This design was run with a modified .lib file in place of the original IHP SG13G2 PDK's. Gate delays, capacitances and power were changed (see the excerpt below), so these are not the results of the original IHP SG13G2. The PDK's .lef, .gds and wire RC files are unchanged.

### config.mk
export PLATFORM = ihp-sg13g2
export DESIGN_NAME = mux_sel_sequencer
export DESIGN_NICKNAME = d
export VERILOG_FILES = /design/src/rtl/mux_seq_pkg.sv /design/src/rtl/mux_sel_sequencer.sv
export SDC_FILE = /design/constraint.sdc
export NUM_CORES = 1
export LEC_CHECK = 0
export ABC_CLOCK_PERIOD_IN_PS = 800
export BUFFER_PORTS_ARGS = -buffer_cell sg13g2_buf_2
export CAP_MARGIN = 20
export CORE_MARGIN = 22
export CORE_UTILIZATION = 45
export CTS_CLUSTER_DIAMETER = 80
export DETAILED_ROUTE_END_ITERATION = 8
export LIB_FILES = /design/modified/sg13g2_stdcell_typ_1p20V_25C.lib
export PLACE_DENSITY = 0.77
export SLEW_MARGIN = 0
export SYNTH_ARGS = -nofsm -noshare
export SYNTH_HDL_FRONTEND = slang
export SYNTH_SLANG_ARGS = --single-unit
### constraint.sdc
create_clock -name clk -period 0.8 [get_ports clk]
set_input_delay 0 -clock clk [delete_from_list [all_inputs] [get_ports clk]]
set_output_delay 0 -clock clk [all_outputs]
set_load 0.1 [all_outputs]
### src/rtl/mux_seq_pkg.sv
// Shared constants, state type and select-order helpers for the 16:1 mux sequencer.
package mux_seq_pkg;

    localparam int DATA_W = 16;
    localparam int SEL_W  = 4;

    typedef enum logic [1:0] {
        IDLE  = 2'd0,
        SHIFT = 2'd1,
        GAP   = 2'd2
    } state_t;

    function automatic logic [SEL_W-1:0] start_sel(input bit msb_first);
        return msb_first ? 4'd15 : 4'd0;
    endfunction

    function automatic logic [SEL_W-1:0] end_sel(input bit msb_first);
        return msb_first ? 4'd0 : 4'd15;
    endfunction

endpackage

### src/rtl/mux_sel_sequencer.sv
// Holds an accepted word on the mux data inputs and steps the mux select through all
// 16 positions, presenting the mux output as a valid/ready serial stream with a last flag.
module mux_sel_sequencer
    import mux_seq_pkg::*;
#(
    parameter bit MSB_FIRST  = 1'b0,
    parameter int GAP_CYCLES = 0
) (
    input  logic              clk,
    input  logic              rst,
    input  logic              in_valid,
    output logic              in_ready,
    input  logic [DATA_W-1:0] in_data,
    output logic [DATA_W-1:0] mux_i,
    output logic [SEL_W-1:0]  mux_s,
    input  logic              mux_y,
    output logic              ser_valid,
    input  logic              ser_ready,
    output logic              ser_data,
    output logic              ser_last,
    output logic              busy
);

    if (GAP_CYCLES < 0 || GAP_CYCLES > 15) begin : g_gap_range
        $error("mux_sel_sequencer: GAP_CYCLES must be in 0..15");
    end

    localparam logic [SEL_W-1:0] START_SEL = start_sel(MSB_FIRST);
    localparam logic [SEL_W-1:0] END_SEL   = end_sel(MSB_FIRST);
    localparam logic [3:0]       GAP_LOAD  = (GAP_CYCLES > 0) ? 4'(GAP_CYCLES - 1) : 4'd0;

    state_t     state;
    logic [3:0] gap_cnt;

    // Handshake: a transfer happens on a rising edge where valid and ready are both high.
    // ser_valid never drops inside a frame; rst masks every control output immediately.
    always_ff @(posedge clk) begin
        if (rst) begin
            state   <= IDLE;
            mux_i   <= '0;
            mux_s   <= START_SEL;
            gap_cnt <= '0;
        end else begin
            case (state)
                IDLE: begin
                    if (in_valid) begin
                        mux_i <= in_data;
                        mux_s <= START_SEL;
                        state <= SHIFT;
                    end
                end
                SHIFT: begin
                    if (ser_ready) begin
                        if (mux_s == END_SEL) begin
                            mux_s <= START_SEL;
                            if (GAP_CYCLES > 0) begin
                                state   <= GAP;
                                gap_cnt <= GAP_LOAD;
                            end else begin
                                state <= IDLE;
                            end
                        end else begin
                            mux_s <= MSB_FIRST ? (mux_s - 4'd1) : (mux_s + 4'd1);
                        end
                    end
                end
                GAP: begin
                    if (gap_cnt == 4'd0) begin
                        state <= IDLE;
                    end else begin
                        gap_cnt <= gap_cnt - 4'd1;
                    end
                end
                default: state <= IDLE;
            endcase
        end
    end

    assign in_ready  = (state == IDLE)  && !rst;
    assign ser_valid = (state == SHIFT) && !rst;
    assign ser_last  = (state == SHIFT) && !rst && (mux_s == END_SEL);
    assign busy      = (state != IDLE)  && !rst;
    assign ser_data  = mux_y;

endmodule
### ihp-sg13g2_excerpts/config.mk
# Excerpt of ihp-sg13g2/config.mk
# A value set with ?= is a default, which the design's own settings replace.
export DONT_USE_CELLS += \
sg13g2_lgcp_1 \
sg13g2_sighold \
sg13g2_slgcp_1 \
sg13g2_dfrbp_2
export IO_PLACER_V ?= Metal2
export IO_PLACER_H ?= Metal3
export CORE_MARGIN ?= 17.5
export PLACE_DENSITY ?= 0.65
export MIN_ROUTING_LAYER    ?= Metal2
export MAX_ROUTING_LAYER    ?= Metal5
### ihp-sg13g2_excerpts/tech.lef
# Excerpt of ihp-sg13g2/lef/sg13g2_tech.lef
LAYER Metal2
  TYPE ROUTING ;
  DIRECTION VERTICAL ;
  PITCH 0.48 ;
  WIDTH 0.20 ;
END Metal2
LAYER Metal3
  TYPE ROUTING ;
  DIRECTION HORIZONTAL ;
  PITCH 0.42 ;
  WIDTH 0.20 ;
END Metal3
LAYER Metal4
  TYPE ROUTING ;
  DIRECTION VERTICAL ;
  PITCH 0.48 ;
  WIDTH 0.20 ;
END Metal4
LAYER Metal5
  TYPE ROUTING ;
  DIRECTION HORIZONTAL ;
  PITCH 0.42 ;
  WIDTH 0.20 ;
END Metal5
# Excerpt of ihp-sg13g2/lef/sg13g2_stdcell.lef
SITE CoreSite
  CLASS CORE ;
  SIZE 0.48 BY 3.78 ;
END CoreSite
### ihp-sg13g2_excerpts/setRC.tcl
# Excerpt of ihp-sg13g2/setRC.tcl
# kohm/um and pF/um, for estimates until the routed wires are extracted.
set_layer_rc -layer Metal2 -resistance 2.53519E-03 -capacitance 1.69121E-04
set_layer_rc -layer Metal3 -resistance 1.54329E-03 -capacitance 1.82832E-04
set_layer_rc -layer Metal4 -resistance 6.31424E-04 -capacitance 1.66454E-04
set_layer_rc -layer Metal5 -resistance 6.84051E-04 -capacitance 8.57431E-05
set_wire_rc -signal -resistance 2.07259E-03 -capacitance 1.73072E-04
set_wire_rc -clock -resistance 2.48603E-03 -capacitance 1.44812E-04
### ihp-sg13g2_excerpts/modified/cells.lib
/* modified .lib: these are not the original PDK's values */
/* Excerpt of the modified library that the flow read. Cells: for some kinds of gate, the type with
   the most total area after synthesis (run 1). Some cells of the worst setup path after synthesis
   (run 1) are included. Some of that path's arcs have their delay table, with only the index points
   near the path's slews and loads. Further tables are examples, with their first few index points
   only. Other cells, attributes and tables are omitted. */
/* /design/modified/sg13g2_stdcell_typ_1p20V_25C.lib (modified) */
library (sg13g2_stdcell_typ_1p20V_25C) {
  delay_model : table_lookup;
  capacitive_load_unit (1,pf);
  leakage_power_unit : "1pW";
  time_unit : "1ns";
  voltage_unit : "1V";
  nom_voltage : 1.2;
  power_lut_template (POWER_7x7ds1) {
    variable_1 : input_transition_time;
    variable_2 : total_output_net_capacitance;
  }
  lu_table_template (TIMING_DELAY_7x7ds1) {
    variable_1 : input_net_transition;
    variable_2 : total_output_net_capacitance;
  }
  power_lut_template (passive_POWER_7x1ds1) {
    variable_1 : input_transition_time;
  }
  cell (sg13g2_a21oi_2) {
    area : 14.5152;
    cell_leakage_power : 405.234;
    pin (Y) {
      direction : "output";
      function : "!((A1*A2)+B1)";
      timing () {
        related_pin : "A1";
        timing_sense : negative_unate;
        timing_type : combinational;
        cell_rise (TIMING_DELAY_7x7ds1) {
          index_1 ("0.0186, 0.0966");
          index_2 ("0.001, 0.0468, 0.078");
          values ( \
            "0.035432, 0.148172, 0.223272", \
            "0.0558573, 0.175041, 0.250523" \
          );
        }
      }
      internal_power () {
        related_pin : "B1";
        rise_power (POWER_7x7ds1) {
          index_1 ("0.0186, 0.0966");
          index_2 ("0.001, 0.0468, 0.078");
          values ( \
            "0.00716298, 0.00881086, 0.00867655", \
            "0.00714084, 0.00809809, 0.00801274" \
          );
        }
      }
    }
    pin (A1) {
      direction : "input";
      capacitance : 0.00511548;
      rise_capacitance : 0.00506714;
      fall_capacitance : 0.0051638;
    }
    pin (A2) {
      direction : "input";
      capacitance : 0.00535065;
      rise_capacitance : 0.0054308;
      fall_capacitance : 0.0052705;
    }
    pin (B1) {
      direction : "input";
      capacitance : 0.0049633;
      rise_capacitance : 0.00508785;
      fall_capacitance : 0.00483873;
    }
  }
  cell (sg13g2_and3_1) {
    area : 12.7008;
    cell_leakage_power : 134.929;
    pin (X) {
      direction : "output";
      function : "(A*B*C)";
      timing () {
        related_pin : "A";
        timing_sense : positive_unate;
        timing_type : combinational;
        cell_rise (TIMING_DELAY_7x7ds1) {
          index_1 ("0.0186, 0.0966");
          index_2 ("0.001, 0.0234, 0.039");
          values ( \
            "0.0925974, 0.170473, 0.215755", \
            "0.125351, 0.203753, 0.249331" \
          );
        }
      }
    }
    pin (A) {
      direction : "input";
      capacitance : 0.00268786;
      rise_capacitance : 0.00268032;
      fall_capacitance : 0.0026954;
    }
    pin (B) {
      direction : "input";
      capacitance : 0.00266527;
      rise_capacitance : 0.00270992;
      fall_capacitance : 0.00262063;
    }
    pin (C) {
      direction : "input";
      capacitance : 0.00267383;
      rise_capacitance : 0.00273121;
      fall_capacitance : 0.00261645;
    }
  }
  cell (sg13g2_buf_16) {
    area : 45.36;
    cell_leakage_power : 2050.38;
    pin (X) {
      direction : "output";
      function : "A";
      timing () {
        related_pin : "A";
        timing_sense : positive_unate;
        timing_type : combinational;
        cell_rise (TIMING_DELAY_7x7ds1) {
          index_1 ("0.0186, 0.0966, 0.174");
          index_2 ("0.001, 0.3744, 0.624");
          values ( \
            "0.0559696, 0.129942, 0.174003", \
            "0.09361, 0.168776, 0.212744", \
            "0.118026, 0.195208, 0.238981" \
          );
        }
      }
    }
    pin (A) {
      direction : "input";
      capacitance : 0.0127874;
      rise_capacitance : 0.0130018;
      fall_capacitance : 0.012573;
    }
  }
  cell (sg13g2_dfrbpq_1) {
    area : 48.9888;
    cell_leakage_power : 740.248;
    pin (Q) {
      direction : "output";
      function : "IQ";
      timing () {
        related_pin : "CLK";
        timing_sense : non_unate;
        timing_type : rising_edge;
        cell_rise (TIMING_DELAY_7x7ds1) {
          index_1 ("0.0186, 0.0966, 0.174");
          index_2 ("0.108, 0.18");
          values ( \
            "0.378716, 0.544033", \
            "0.410242, 0.575664", \
            "0.431397, 0.596754" \
          );
        }
      }
    }
    pin (CLK) {
      direction : "input";
      capacitance : 0.00204956;
      rise_capacitance : 0.00219732;
      fall_capacitance : 0.00187718;
      internal_power () {
        rise_power (passive_POWER_7x1ds1) {
          index_1 ("0.0186, 0.0966");
          values ( \
            "0.0113782, 0.0109803" \
          );
        }
      }
    }
    pin (D) {
      direction : "input";
      capacitance : 0.00105052;
      rise_capacitance : 0.00104305;
      fall_capacitance : 0.00105799;
    }
    pin (RESET_B) {
      direction : "input";
      capacitance : 0.00376413;
      rise_capacitance : 0.00377148;
      fall_capacitance : 0.003758;
    }
    ff (IQ,IQN) {
      clear : "RESET_B'";
      clocked_on : "CLK";
      next_state : "D";
    }
  }
  cell (sg13g2_inv_1) {
    area : 5.4432;
    cell_leakage_power : 108.366;
    pin (Y) {
      direction : "output";
      function : "!(A)";
      timing () {
        related_pin : "A";
        timing_sense : negative_unate;
        timing_type : combinational;
        cell_rise (TIMING_DELAY_7x7ds1) {
          index_1 ("0.0186, 0.0966");
          index_2 ("0.001, 0.0234");
          values ( \
            "0.0185082, 0.0764072", \
            "0.0358501, 0.114641" \
          );
        }
      }
    }
    pin (A) {
      direction : "input";
      capacitance : 0.00226529;
      rise_capacitance : 0.00230617;
      fall_capacitance : 0.00222441;
    }
  }
  cell (sg13g2_mux2_1) {
    area : 18.144;
    cell_leakage_power : 322.704;
    pin (X) {
      direction : "output";
      function : "(!S*A0)+(S*A1)";
      timing () {
        related_pin : "A0";
        timing_sense : positive_unate;
        timing_type : combinational;
        cell_rise (TIMING_DELAY_7x7ds1) {
          index_1 ("0.0186, 0.0966");
          index_2 ("0.001, 0.0234");
          values ( \
            "0.0521009, 0.0986729", \
            "0.0755211, 0.122313" \
          );
        }
      }
    }
    pin (A0) {
      direction : "input";
      capacitance : 0.00258591;
      rise_capacitance : 0.0026254;
      fall_capacitance : 0.00254641;
    }
    pin (A1) {
      direction : "input";
      capacitance : 0.00268269;
      rise_capacitance : 0.00272202;
      fall_capacitance : 0.00264336;
    }
    pin (S) {
      direction : "input";
      capacitance : 0.00469679;
      rise_capacitance : 0.00473983;
      fall_capacitance : 0.00465375;
    }
  }
  cell (sg13g2_nand2_1) {
    area : 7.2576;
    cell_leakage_power : 96.6823;
    pin (Y) {
      direction : "output";
      function : "!(A*B)";
      internal_power () {
        related_pin : "B";
        rise_power (POWER_7x7ds1) {
          index_1 ("0.0186, 0.0966");
          index_2 ("0.001, 0.0234");
          values ( \
            "0.00214833, 0.00231082", \
            "0.00198032, 0.00216089" \
          );
        }
      }
    }
    pin (A) {
      direction : "input";
      capacitance : 0.00268391;
      rise_capacitance : 0.00272271;
      fall_capacitance : 0.00264512;
    }
    pin (B) {
      direction : "input";
      capacitance : 0.00276965;
      rise_capacitance : 0.00287931;
      fall_capacitance : 0.00265999;
    }
  }
  cell (sg13g2_nand4_1) {
    area : 10.8864;
    pin (Y) {
      direction : "output";
      function : "!(A*B*C*D)";
      timing () {
        related_pin : "B";
        timing_sense : negative_unate;
        timing_type : combinational;
        cell_fall (TIMING_DELAY_7x7ds1) {
          index_1 ("0.3294, 0.6408");
          index_2 ("0.001, 0.0234, 0.039");
          values ( \
            "0.172023, 0.443862, 0.59996", \
            "0.217378, 0.554774, 0.72925" \
          );
        }
      }
    }
    pin (A) {
      direction : "input";
      capacitance : 0.00267006;
      rise_capacitance : 0.0026993;
      fall_capacitance : 0.00264081;
    }
    pin (B) {
      direction : "input";
      capacitance : 0.00279962;
      rise_capacitance : 0.00288949;
      fall_capacitance : 0.00270973;
    }
    pin (C) {
      direction : "input";
      capacitance : 0.00281704;
      rise_capacitance : 0.00291873;
      fall_capacitance : 0.00271534;
    }
    pin (D) {
      direction : "input";
      capacitance : 0.00278939;
      rise_capacitance : 0.00290278;
      fall_capacitance : 0.002676;
    }
  }
  cell (sg13g2_nor2_1) {
    area : 7.2576;
    cell_leakage_power : 98.679;
    pin (Y) {
      direction : "output";
      function : "!(A+B)";
    }
    pin (A) {
      direction : "input";
      capacitance : 0.00282783;
      rise_capacitance : 0.00280133;
      fall_capacitance : 0.00285434;
    }
    pin (B) {
      direction : "input";
      capacitance : 0.00271473;
      rise_capacitance : 0.00278328;
      fall_capacitance : 0.00264617;
    }
  }
  cell (sg13g2_nor3_1) {
    area : 9.072;
    pin (Y) {
      direction : "output";
      function : "!(A+B+C)";
      timing () {
        related_pin : "C";
        timing_sense : negative_unate;
        timing_type : combinational;
        cell_rise (TIMING_DELAY_7x7ds1) {
          index_1 ("0.0966, 0.174, 0.3294");
          index_2 ("0.0648, 0.108");
          values ( \
            "0.583784, 0.924678", \
            "0.610998, 0.95112", \
            "0.668934, 1.00901" \
          );
        }
      }
    }
    pin (A) {
      direction : "input";
      capacitance : 0.00280021;
      rise_capacitance : 0.00276222;
      fall_capacitance : 0.00283819;
    }
    pin (B) {
      direction : "input";
      capacitance : 0.0028107;
      rise_capacitance : 0.00280176;
      fall_capacitance : 0.00281965;
    }
    pin (C) {
      direction : "input";
      capacitance : 0.00269585;
      rise_capacitance : 0.00276785;
      fall_capacitance : 0.00262385;
    }
  }
  cell (sg13g2_o21ai_1) {
    area : 9.072;
    cell_leakage_power : 170.964;
    pin (Y) {
      direction : "output";
      function : "!((A1+A2)*B1)";
      timing () {
        related_pin : "A1";
        timing_sense : negative_unate;
        timing_type : combinational;
        cell_rise (TIMING_DELAY_7x7ds1) {
          index_1 ("0.0186, 0.0966");
          index_2 ("0.001, 0.0234, 0.039");
          values ( \
            "0.0541416, 0.181138, 0.268097", \
            "0.0772321, 0.207386, 0.294574" \
          );
        }
      }
    }
    pin (A1) {
      direction : "input";
      capacitance : 0.00259609;
      rise_capacitance : 0.00266742;
      fall_capacitance : 0.00252477;
    }
    pin (A2) {
      direction : "input";
      capacitance : 0.00257226;
      rise_capacitance : 0.00271621;
      fall_capacitance : 0.00242832;
    }
    pin (B1) {
      direction : "input";
      capacitance : 0.00247142;
      rise_capacitance : 0.00254071;
      fall_capacitance : 0.00240212;
    }
  }
  cell (sg13g2_or4_1) {
    area : 14.5152;
    cell_leakage_power : 142.725;
    pin (X) {
      direction : "output";
      function : "(A+B+C+D)";
      timing () {
        related_pin : "A";
        timing_sense : positive_unate;
        timing_type : combinational;
        cell_rise (TIMING_DELAY_7x7ds1) {
          index_1 ("0.0186, 0.0966, 0.174");
          index_2 ("0.001, 0.0234, 0.039");
          values ( \
            "0.0520135, 0.105637, 0.13966", \
            "0.0851851, 0.138691, 0.172725", \
            "0.108107, 0.162564, 0.196474" \
          );
        }
      }
    }
    pin (A) {
      direction : "input";
      capacitance : 0.00258785;
      rise_capacitance : 0.00260102;
      fall_capacitance : 0.00257468;
    }
    pin (B) {
      direction : "input";
      capacitance : 0.00249715;
      rise_capacitance : 0.00253225;
      fall_capacitance : 0.00246206;
    }
    pin (C) {
      direction : "input";
      capacitance : 0.00246439;
      rise_capacitance : 0.00251537;
      fall_capacitance : 0.00241342;
    }
    pin (D) {
      direction : "input";
      capacitance : 0.00238229;
      rise_capacitance : 0.00248657;
      fall_capacitance : 0.00227801;
    }
  }
  cell (sg13g2_tiehi) {
    area : 7.2576;
    cell_leakage_power : 64.4534;
    pin (L_HI) {
      direction : "output";
      function : "1";
    }
  }
  cell (sg13g2_xor2_1) {
    area : 14.5152;
    cell_leakage_power : 164.487;
    pin (X) {
      direction : "output";
      function : "(A^B)";
      timing () {
        related_pin : "A";
        timing_sense : non_unate;
        timing_type : combinational;
        cell_rise (TIMING_DELAY_7x7ds1) {
          index_1 ("0.0186, 0.0966, 0.174");
          index_2 ("0.001, 0.0234, 0.039");
          values ( \
            "0.0692969, 0.224987, 0.331619", \
            "0.103061, 0.264045, 0.371024", \
            "0.123723, 0.296923, 0.404798" \
          );
        }
      }
    }
    pin (A) {
      direction : "input";
      capacitance : 0.00517074;
      rise_capacitance : 0.00523229;
      fall_capacitance : 0.00510919;
    }
    pin (B) {
      direction : "input";
      capacitance : 0.00462205;
      rise_capacitance : 0.00469509;
      fall_capacitance : 0.00454901;
    }
  }
}
The following results are with the modified .lib, not the original.
## Word-level counts from Yosys, hierarchy flattened

Index checks and enable logic that the tools add are counted.

| storage, ports and cells | value |
|---|---|
| bits in registers | 26 |
| bits of input ports | 21 |
| logic and storage cells | 36 |

| cells by class | value |
|---|---|
| add/subtract/negate cells | 2 |
| equal/unequal tests | 7 |
| multiplexer cells | 9 |
| bitwise operators | 1 |
| reduce and logical (&&, ||, !) cells | 13 |

Operators by type and width:

| kind | count |
|---|---|
| two-way mux 4 bit | 3 |
| two-way mux 2 bit | 4 |
| one-hot mux 4 bit (2 select lines) | 1 |
| != test 2 bit, second input constant | 3 |
| one-hot mux 2 bit (3 select lines) | 1 |
| adder 4 x 1 -> 4 bit, second input constant | 1 |
| == test 4 bit, second input constant | 1 |
| logical AND 1 bit | 4 |
| zero test 4 bit | 1 |
| AND reduction 2 bit | 2 |
| AND reduction 4 bit | 1 |
| nonzero test 2 bit | 2 |
| subtractor 4 x 1 -> 4 bit, second input constant | 1 |
| AND reduction 3 bit | 1 |
| == test 2 x 1 -> 1 bit, second input constant | 1 |
| == test 2 bit, second input constant | 1 |
| zero test 2 bit | 1 |
| != test 2 x 1 -> 1 bit, second input constant | 1 |
| zero test 1 bit | 1 |
| inverter 1 bit | 1 |

## Logic depth before layout (Yosys ltp)

Gate-level depths: netlist (run 1).

| logic depth | value |
|---|---|
| depth after elaboration | 4 |
| mapped depth | 6 |

## Least setup slack after synthesis (run 1)

Ideal clock, no wire load.

| timing path | value |
|---|---|
| kind | reg2out |
| start point | register mux_s[0] |
| end point | output port ser_last |
| arrival time | 1.521 ns |
| setup slack | -0.721 ns |
| stages on the path, launching flop included | 3 |
| path buffers | 0 |
| path through | dfrbpq_1 -> nand4_1 -> nor3_1 |

| between the ends | value |
|---|---|
| word-level cells in the longest chain between the ends | 2 |

Ends and longest elaborated chain:

| element | RTL line | RTL |
|---|---|---|
| from (decl) | mux_sel_sequencer.sv:15 | `output logic [SEL_W-1:0] mux_s,` |
| from (signal assigned) | mux_sel_sequencer.sv:63 | `mux_s <= MSB_FIRST ? (mux_s - 4'd1) : (mux_s + 4'd1);` |
| == test 4 bit | mux_sel_sequencer.sv:81 | `assign ser_last = (state == SHIFT) && !rst && (mux_s == END_SEL);` |
| logical AND 1 bit | mux_sel_sequencer.sv:81 |  |
| to (decl) | mux_sel_sequencer.sv:20 | `output logic ser_last,` |

No other way between the ends.

## Worst setup path in the final report (run 1)

| timing path | value |
|---|---|
| start point | register mux_s[2] |
| end point | output port ser_last |

Same word-level chain as after synthesis.

## The excerpt's cells in the synthesized netlist (run 1)

Instances and area:

| cell | count | area (um^2) |
|---|---|---|
| dfrbpq_1 | 21 | 1028.8 |
| nand2_1 | 27 | 196.0 |
| a21oi_2 | 9 | 130.6 |
| buf_16 | 2 | 90.7 |
| nand4_1 | 4 | 43.5 |
| inv_1 | 5 | 27.2 |
| mux2_1 | 1 | 18.1 |
| nor2_1 | 2 | 14.5 |
| or4_1 | 1 | 14.5 |
| xor2_1 | 1 | 14.5 |
| and3_1 | 1 | 12.7 |
| nor3_1 | 1 | 9.1 |
| o21ai_1 | 1 | 9.1 |
| tiehi | 1 | 7.3 |
| other types (8) | 35 | 362.9 |
| total | 112 | 1979.5 |

## Slew, load and delay along the worst setup path after synthesis (run 1)

Ideal clock, no wire load.

| start of the path | value |
|---|---|
| kind | reg2out |
| clock arrival at the launching flip-flop | 0.0000 ns |

Arc by arc:

| cell | pins | edge in and out | slew at the input (ns) | fanout | load (pF) | cell delay (ns) | output arrival (ns) |
|---|---|---|---|---|---|---|---|
| dfrbpq_1 | CLK->Q | rise->rise | 0.0000 | 7 | 0.1191 | 0.3967 | 0.3967 |
| nand4_1 | B->Y | rise->fall | 0.4042 | 2 | 0.0050 | 0.2349 | 0.6317 |
| nor3_1 | C->Y | fall->rise | 0.1768 | 1 | 0.1000 | 0.8892 | 1.5208 |

| at the end point | value |
|---|---|
| arrival time | 1.5208 ns |
| data required time | 0.8000 ns |
| setup slack | -0.7208 ns |

The following results are with the modified .lib, not the original.
==> results of run 1 <==
==> stage by stage <==
step	hold WS, ns	power [uW]	util, %	cells	cell area (um^2)
after global routing	0.000798	2620	67.4	206	2870
after global placement	0.000398	2040	57.1	175	2430
after detailed placement	0.000398	2050	57.1	175	2430
after floorplan	0.0923	1980	-	132	2160
after CTS	0.000398	2530	66.5	203	2830
final	0.0000871	2530	67.4	206	2870
==> cell usage after synthesis, types with 2 or more instances <==
cell type  instances  area share (%)
nand3_1            3             1.4
nand4_1            4             2.2
inv_1              5             1.4
buf_8              2             2.4
nand2_1           27             9.9
nand2b_1           3             1.4
dfrbpq_1          21              52
buf_1              5             1.8
buf_16             2             4.6
a21oi_1           11             5.0
nor2_1             2            0.73
a21oi_2            9             6.6
nand2_2            9             4.9
==> what timing repair did <==
item / 4_1_cts / 5_1_grt
endpoints found under the setup margin: 3 / 7
resized for setup: 7 / 3
pin swaps: 2 / 2
hold buffers: 16 / 1
endpoints found under the hold margin: 17 / 1
setup buffers: 4 / 2
==> logic make-up (layout without fill, tap and decap cells) <==
| logic type | Yosys count | count (layout) | synth area share, % |
|---|---|---|---|
| AOI/OAI and AO/OA | 22 | 22 | 12.8 |
| other | 1 | 21 | 0.367 |
| xor gates and xnor gates | 1 | 1 | 0.733 |
| buffers and inverters | 14 | 88 | 10.2 |
| and+or+nand+nor | 52 | 52 | 23.0 |
| DFF | 21 | 21 | 52.0 |
| muxes | 1 | 1 | 0.917 |
==> registers in the layout, indices dropped and copies added (netlist names) <==
register  flops
mux_i        16
mux_s         4
state         1
==> cell usage in the layout (no fill, tap or decap), drive strengths merged <==
| master | count |
|---|---|
| dlygate4sd3 | 17 |
| buf | 63 |
| or4 | 1 |
| and3 | 1 |
| nor2 | 2 |
| o21ai | 1 |
| inv | 8 |
| nor2b | 1 |
| nand2b | 3 |
| nor3 | 1 |
| nand3 | 3 |
| xor2 | 1 |
| dfrbpq | 21 |
| nand2 | 36 |
| tiehi | 21 |
| a221oi | 1 |
| nand4 | 4 |
| mux2 | 1 |
| a21oi | 20 |
==> routing by layer <==
layer	routed length, um	share of wire (%)
Metal2	2470	57
Metal3	1840	42
Metal4	24	0.55
Metal5	0	0
==> worst register-to-register path, stage by stage (launching register included) <==
cell and delay [ns]:
dfrbpq_2 0.16, buf_1 0.10, nand4_1 0.19, or4_1 0.16
nand3_1 0.05
==> power by group through the flow <==
stage / Clock (uW) / Sequential (uW) / Combinational, uW
after CTS: 415 / 1550 / 567
after global routing: 459 / 1550 / 607
final: 404 / 1550 / 579
after global placement: 0 / 1570 / 469
after floorplan: 0 / 1750 / 236
after detailed placement: 0 / 1570 / 476
==> worst min-delay path by stage <==
stage	start	endpoint	slack, ns	cells past startpoint
finish	mux_y	ser_data	0.00009	0
global route	mux_y	ser_data	0.0008	0
CTS	mux_y	ser_data	0.0004	0
detailed placement	mux_y	ser_data	0.0004	0
global placement	mux_y	ser_data	0.0004	0
floorplan	in_data[5]	mux_i[5]$_SDFFE_PP0P_	0.09	2
==> cell type report <==
type	count	area, um^2
Sequential cell	21	1040
Timing Repair Buffer	75	836
Fill cell	201	1390
Multi-Input combinational cell	76	753
Clock buffer	5	45.4
Tie cell	21	152
Clock inverter	3	16.3
Inverter	5	29.0
==> flow_summary.toml, run 1 <==
[outcome]
status = "finished clean"

[grt]
grt.busiest_layer = "Metal2"
grt_pass1_vias = 1043
overflow = 0
metal3_usage_pct = 7.82
grt_pass1_wl_mm = 6.85
grt_max_degree = 9
antenna_found_initial = 0
grt_use_metal2_pct = 13.8
grt_use_total_pct = 5.21
use_metal4_pct = 0

[logic_synthesis]
syn_avg_cell_area_um2 = 17.7
yosysSeqAreaShare_pct = 52.0
synth_cell_types = 22
synthCells = 112
ys_warn_count = 1
yosys_register_bits = 21
netlist_area_um2 = 1980
synth_ff_type = "dfrbpq_1"

[route]
postRouteAntennaNets = 0
drc = 0
wire_per_inst_um = 21.1
dr.pass1.iters = 4
vias_per_cell = 4.92
drt-initial-drc-count = 37
vias = 1013
routed_wl_mm = 4.34

[layout]
antennaDiodeCount = 0
drive_gt1_share_pct = 39.3
syn2layout_area_growth_pct = 45.0
finalNetCount = 226

[power]
combPwrFrac_pct = 22.9
seqPwrFrac_pct = 61.2
internal_power_uw = 1990
vdd_drop_max_mv = 8.29
switching_share_pct = 21.3
p_switching_uw = 538
powerDensity_nw_per_um2 = 882
power.leakage_uw = 0.135
clkPwrFrac_pct = 16.0

[timing]
setup_ws_ns = 0.0195
period_needed_ns = 0.781
drv_fanout = 0
maxSlewViolCount = 0
rsz0062_at_grt = "yes"
worst_pin_slew_ns = 0.223
fmax_ghz = 1.28
hold_viol_final = 0
setup_viol = 0
fin_tns_setup_ns = 0
timing.slew.headroom_pct = 91.1
finClkSkew_ns = 0.00770
fin_crit_sh_pct = 97.6

[die]
ios = 46
dieArea_um2 = 12200
core_um2 = 4260
die_y_um = 110
tap_cells = 0
fp.dieW_um = 110
std_cell_rows = 17
start_util_pct = 46.5

[setup_path]
crit_start = "mux_s[2]$_SDFFE_PP0P_"
critPathRequiredTime_ns = 0.80
reg2reg_depth = 4
cp-end-kind = "output port"
worstSetupEndpoint = "ser_last"
slowest_delay_ns = 0.16
r2r-start = "mux_s[2]$_SDFFE_PP0P_"
timing.rr.end = "mux_s[3]$_SDFFE_PP0P_"
cp-start-kind = "flop"
path_delay_family = "buffers and inverters"
r2r_slack_ns = 0.04
critPathSlowestCell = "dfrbpq_2"
crit_path_max_fanout = 2
cp.depth = 4
crit_type = "reg -> out"
path_cells = "nand4_1, buf_1, nor3_2, buf_8"
cp_num_buf_inv = 2
cp.arrival_ns = 0.78

[clock_network]
clkLatencyLatePin_ns = 0.18
cts_tree = "built"
cts_root_buffer = "buf_2"
cts-htree-levels = 2
numCtsBuffers = 5
clk_pin_slew_worst_paths_ns = 0.06
cts_buffer_depth = 2
clock-sinks = 21

[place]
place_ws_ns = 0.0879
port_buffers = 43
dpl.hpwl_mm = 3.35
gp_congestion = 0.569

[job]
cap_violations = 0

[worst_hold_path]
hold_path.class = "in -> out"
Power figures use the tool's default switching activity.
==> run 2: changes to the inputs <==
REMOVE_ABC_BUFFERS = 1   (was unset)
The following results are with the modified .lib, not the original.
==> run 2 against run 1 <==
  * Register-to-register slack barely moved
  * Die area did not move
  * Via count rose by 3.0%
  * Non-clock buffer count rose by 4
  * Worst hold slack barely moved
  * Setup slack got worse by 0.0035 ns
  * Maximum frequency fell by 0.45%
  * Sequential cell count did not move
  * Sequential power barely moved
==> flow_summary.toml, run 2 (synthesized netlist as in run 1, its figures left out) <==
[outcome]
status = "finished clean"

[layout]
final_cell_mix = "48 x buf_2, 27 x nand2_1, 21 x tiehi, 18 x dfrbpq_1, 16 x dlygate4sd3_1"
top_regs = "mux_i: 16 flops, mux_s: 4 flops, state: 1 flops"
final_common_cell = "buf_2"
antennaDiodeCount = 0
finalNetCount = 230
final_core_util_pct = 67.6
largest_register = "mux_i"
drive_gt1_share_pct = 36.2
syn2layout_area_growth_pct = 45.3
largest_reg_flops = 16

[route]
routed_wl_mm = 4.72
routedLengthmetal2_mm = 2.68
drc = 0
dr_wl_metal3_mm = 1.98
dr_wl_metal4_um = 59
drt-initial-drc-count = 63
dr.pass1.iters = 4
vias = 1043
vias_per_cell = 4.97
wire_per_inst_um = 22.5
postRouteAntennaNets = 0

[setup_path]
reg2reg_depth = 4
critPathRequiredTime_ns = 0.80
cp-end-kind = "output port"
crit_type = "reg -> out"
cp.arrival_ns = 0.78
r2r_slack_ns = 0.03
cp-start-kind = "flop"
crit_path_max_fanout = 4

[die]
std_cell_rows = 17
core_um2 = 4260
die_y_um = 110
tap_cells = 0
dieArea_um2 = 12200
start_util_pct = 46.5
fp.dieW_um = 110
ios = 46

[timing]
hold_viol_final = 0
fin_tns_setup_ns = 0
fin_crit_sh_pct = 98.0
setup_viol = 0
fmax_ghz = 1.28
maxSlewViolCount = 0
worst_pin_slew_ns = 0.221
period_needed_ns = 0.784
drv_fanout = 0
rsz0062_at_grt = "yes"
timing.slew.headroom_pct = 91.2
finClkSkew_ns = 0.00214

[clock_network]
cts_buffer_depth = 2
numCtsBuffers = 5
clkLatencyLatePin_ns = 0.18
cts-htree-levels = 2
clock-sinks = 21
cts_root_buffer = "buf_2"
cts_tree = "built"
clk_pin_slew_worst_paths_ns = 0.05

[power]
power.leakage_uw = 0.131
vdd_drop_max_mv = 7.96
powerDensity_nw_per_um2 = 879

[grt]
overflow = 0
grt_max_degree = 9
grt_pass1_wl_mm = 7.27
antenna_found_initial = 0
grt_pass1_vias = 1025
grt_use_total_pct = 5.65

[worst_hold_path]
min_path_cells = 0
hold_path.class = "in -> out"

[place]
gp_congestion = 0.548
dpl.hpwl_mm = 3.49
port_buffers = 43

[job]
cap_violations = 0
==> run 2: cell types whose count changed in the layout (fill, tap and decap cells not counted), sizes merged <==
cell,before,now
buf,63,68
dlygate4sd3,17,16
==> run 2: power breakdown <==
part | switching [uW] | total (uW) | internal [uW]
sequential | 20.1 | 1550 | 1530
combinational | 336 | 576 | 240
clock | 187 | 405 | 218
==> run 2: path summary, 6_finish.rpt <==
| check | end | start |
|---|---|---|
| worst max-delay path | ser_last | mux_s[3]$_SDFFE_PP0P_ |
| worst min-delay path | ser_data | mux_y |
| worst max register to register | mux_s[3]$_SDFFE_PP0P_ | mux_s[1]$_SDFFE_PP0P_ |
| worst min register to register | mux_i[8]$_SDFFE_PP0P_ | mux_i[8]$_SDFFE_PP0P_ |
==> run 2: layout make-up <==
| class | count | area (um^2) |
|---|---|---|
| tie | 21 | 152 |
| clock buffer | 5 | 45.4 |
| timing repair buffer | 79 | 851 |
| multi-input combinational | 76 | 749 |
| inverter | 5 | 27.2 |
| sequential | 21 | 1030 |
| clock inverter | 3 | 16.3 |
| fill | 219 | 1380 |
==> run 2: what timing repair did <==
| action | in CTS | in global routing |
|---|---|---|
| hold buffers | 16 | 0 |
| resized for setup | 5 | 8 |
| hold endpoints to repair | 16 | 0 |
| pin swaps | 2 | 3 |
| setup buffers | 5 | 5 |
| setup endpoints to repair | 3 | 13 |
==> run 2: per-stage QoR <==
step,cells,power (uW),instance area [um^2],hold WS [ns],setup WS (ns)
floorplan,123,1870,1950,0,-0.721
global placement,177,2040,2420,0.000416,0.0925
detailed placement,177,2050,2420,0.000416,0.0381
CTS,206,2520,2810,0.000416,-0.00576
global route,210,2620,2880,0.00123,-0.0716
finish,210,2530,2880,0.0000817,0.0160
==> run 2: metal layers <==
metal	GRT usage (%)	part of all wire, %	vias up
Metal5	0	0	-
Metal4	0.0397	1.2	0
Metal3	8.14	42	20
Metal2	15.4	57	465
Metal1	-	-	558
==> run 2: critical path, stage by stage (launching register included) <==
cell      delay (ns)
dfrbpq_2        0.17
nand4_1         0.13
buf_1           0.10
nor3_2          0.07
buf_8           0.12
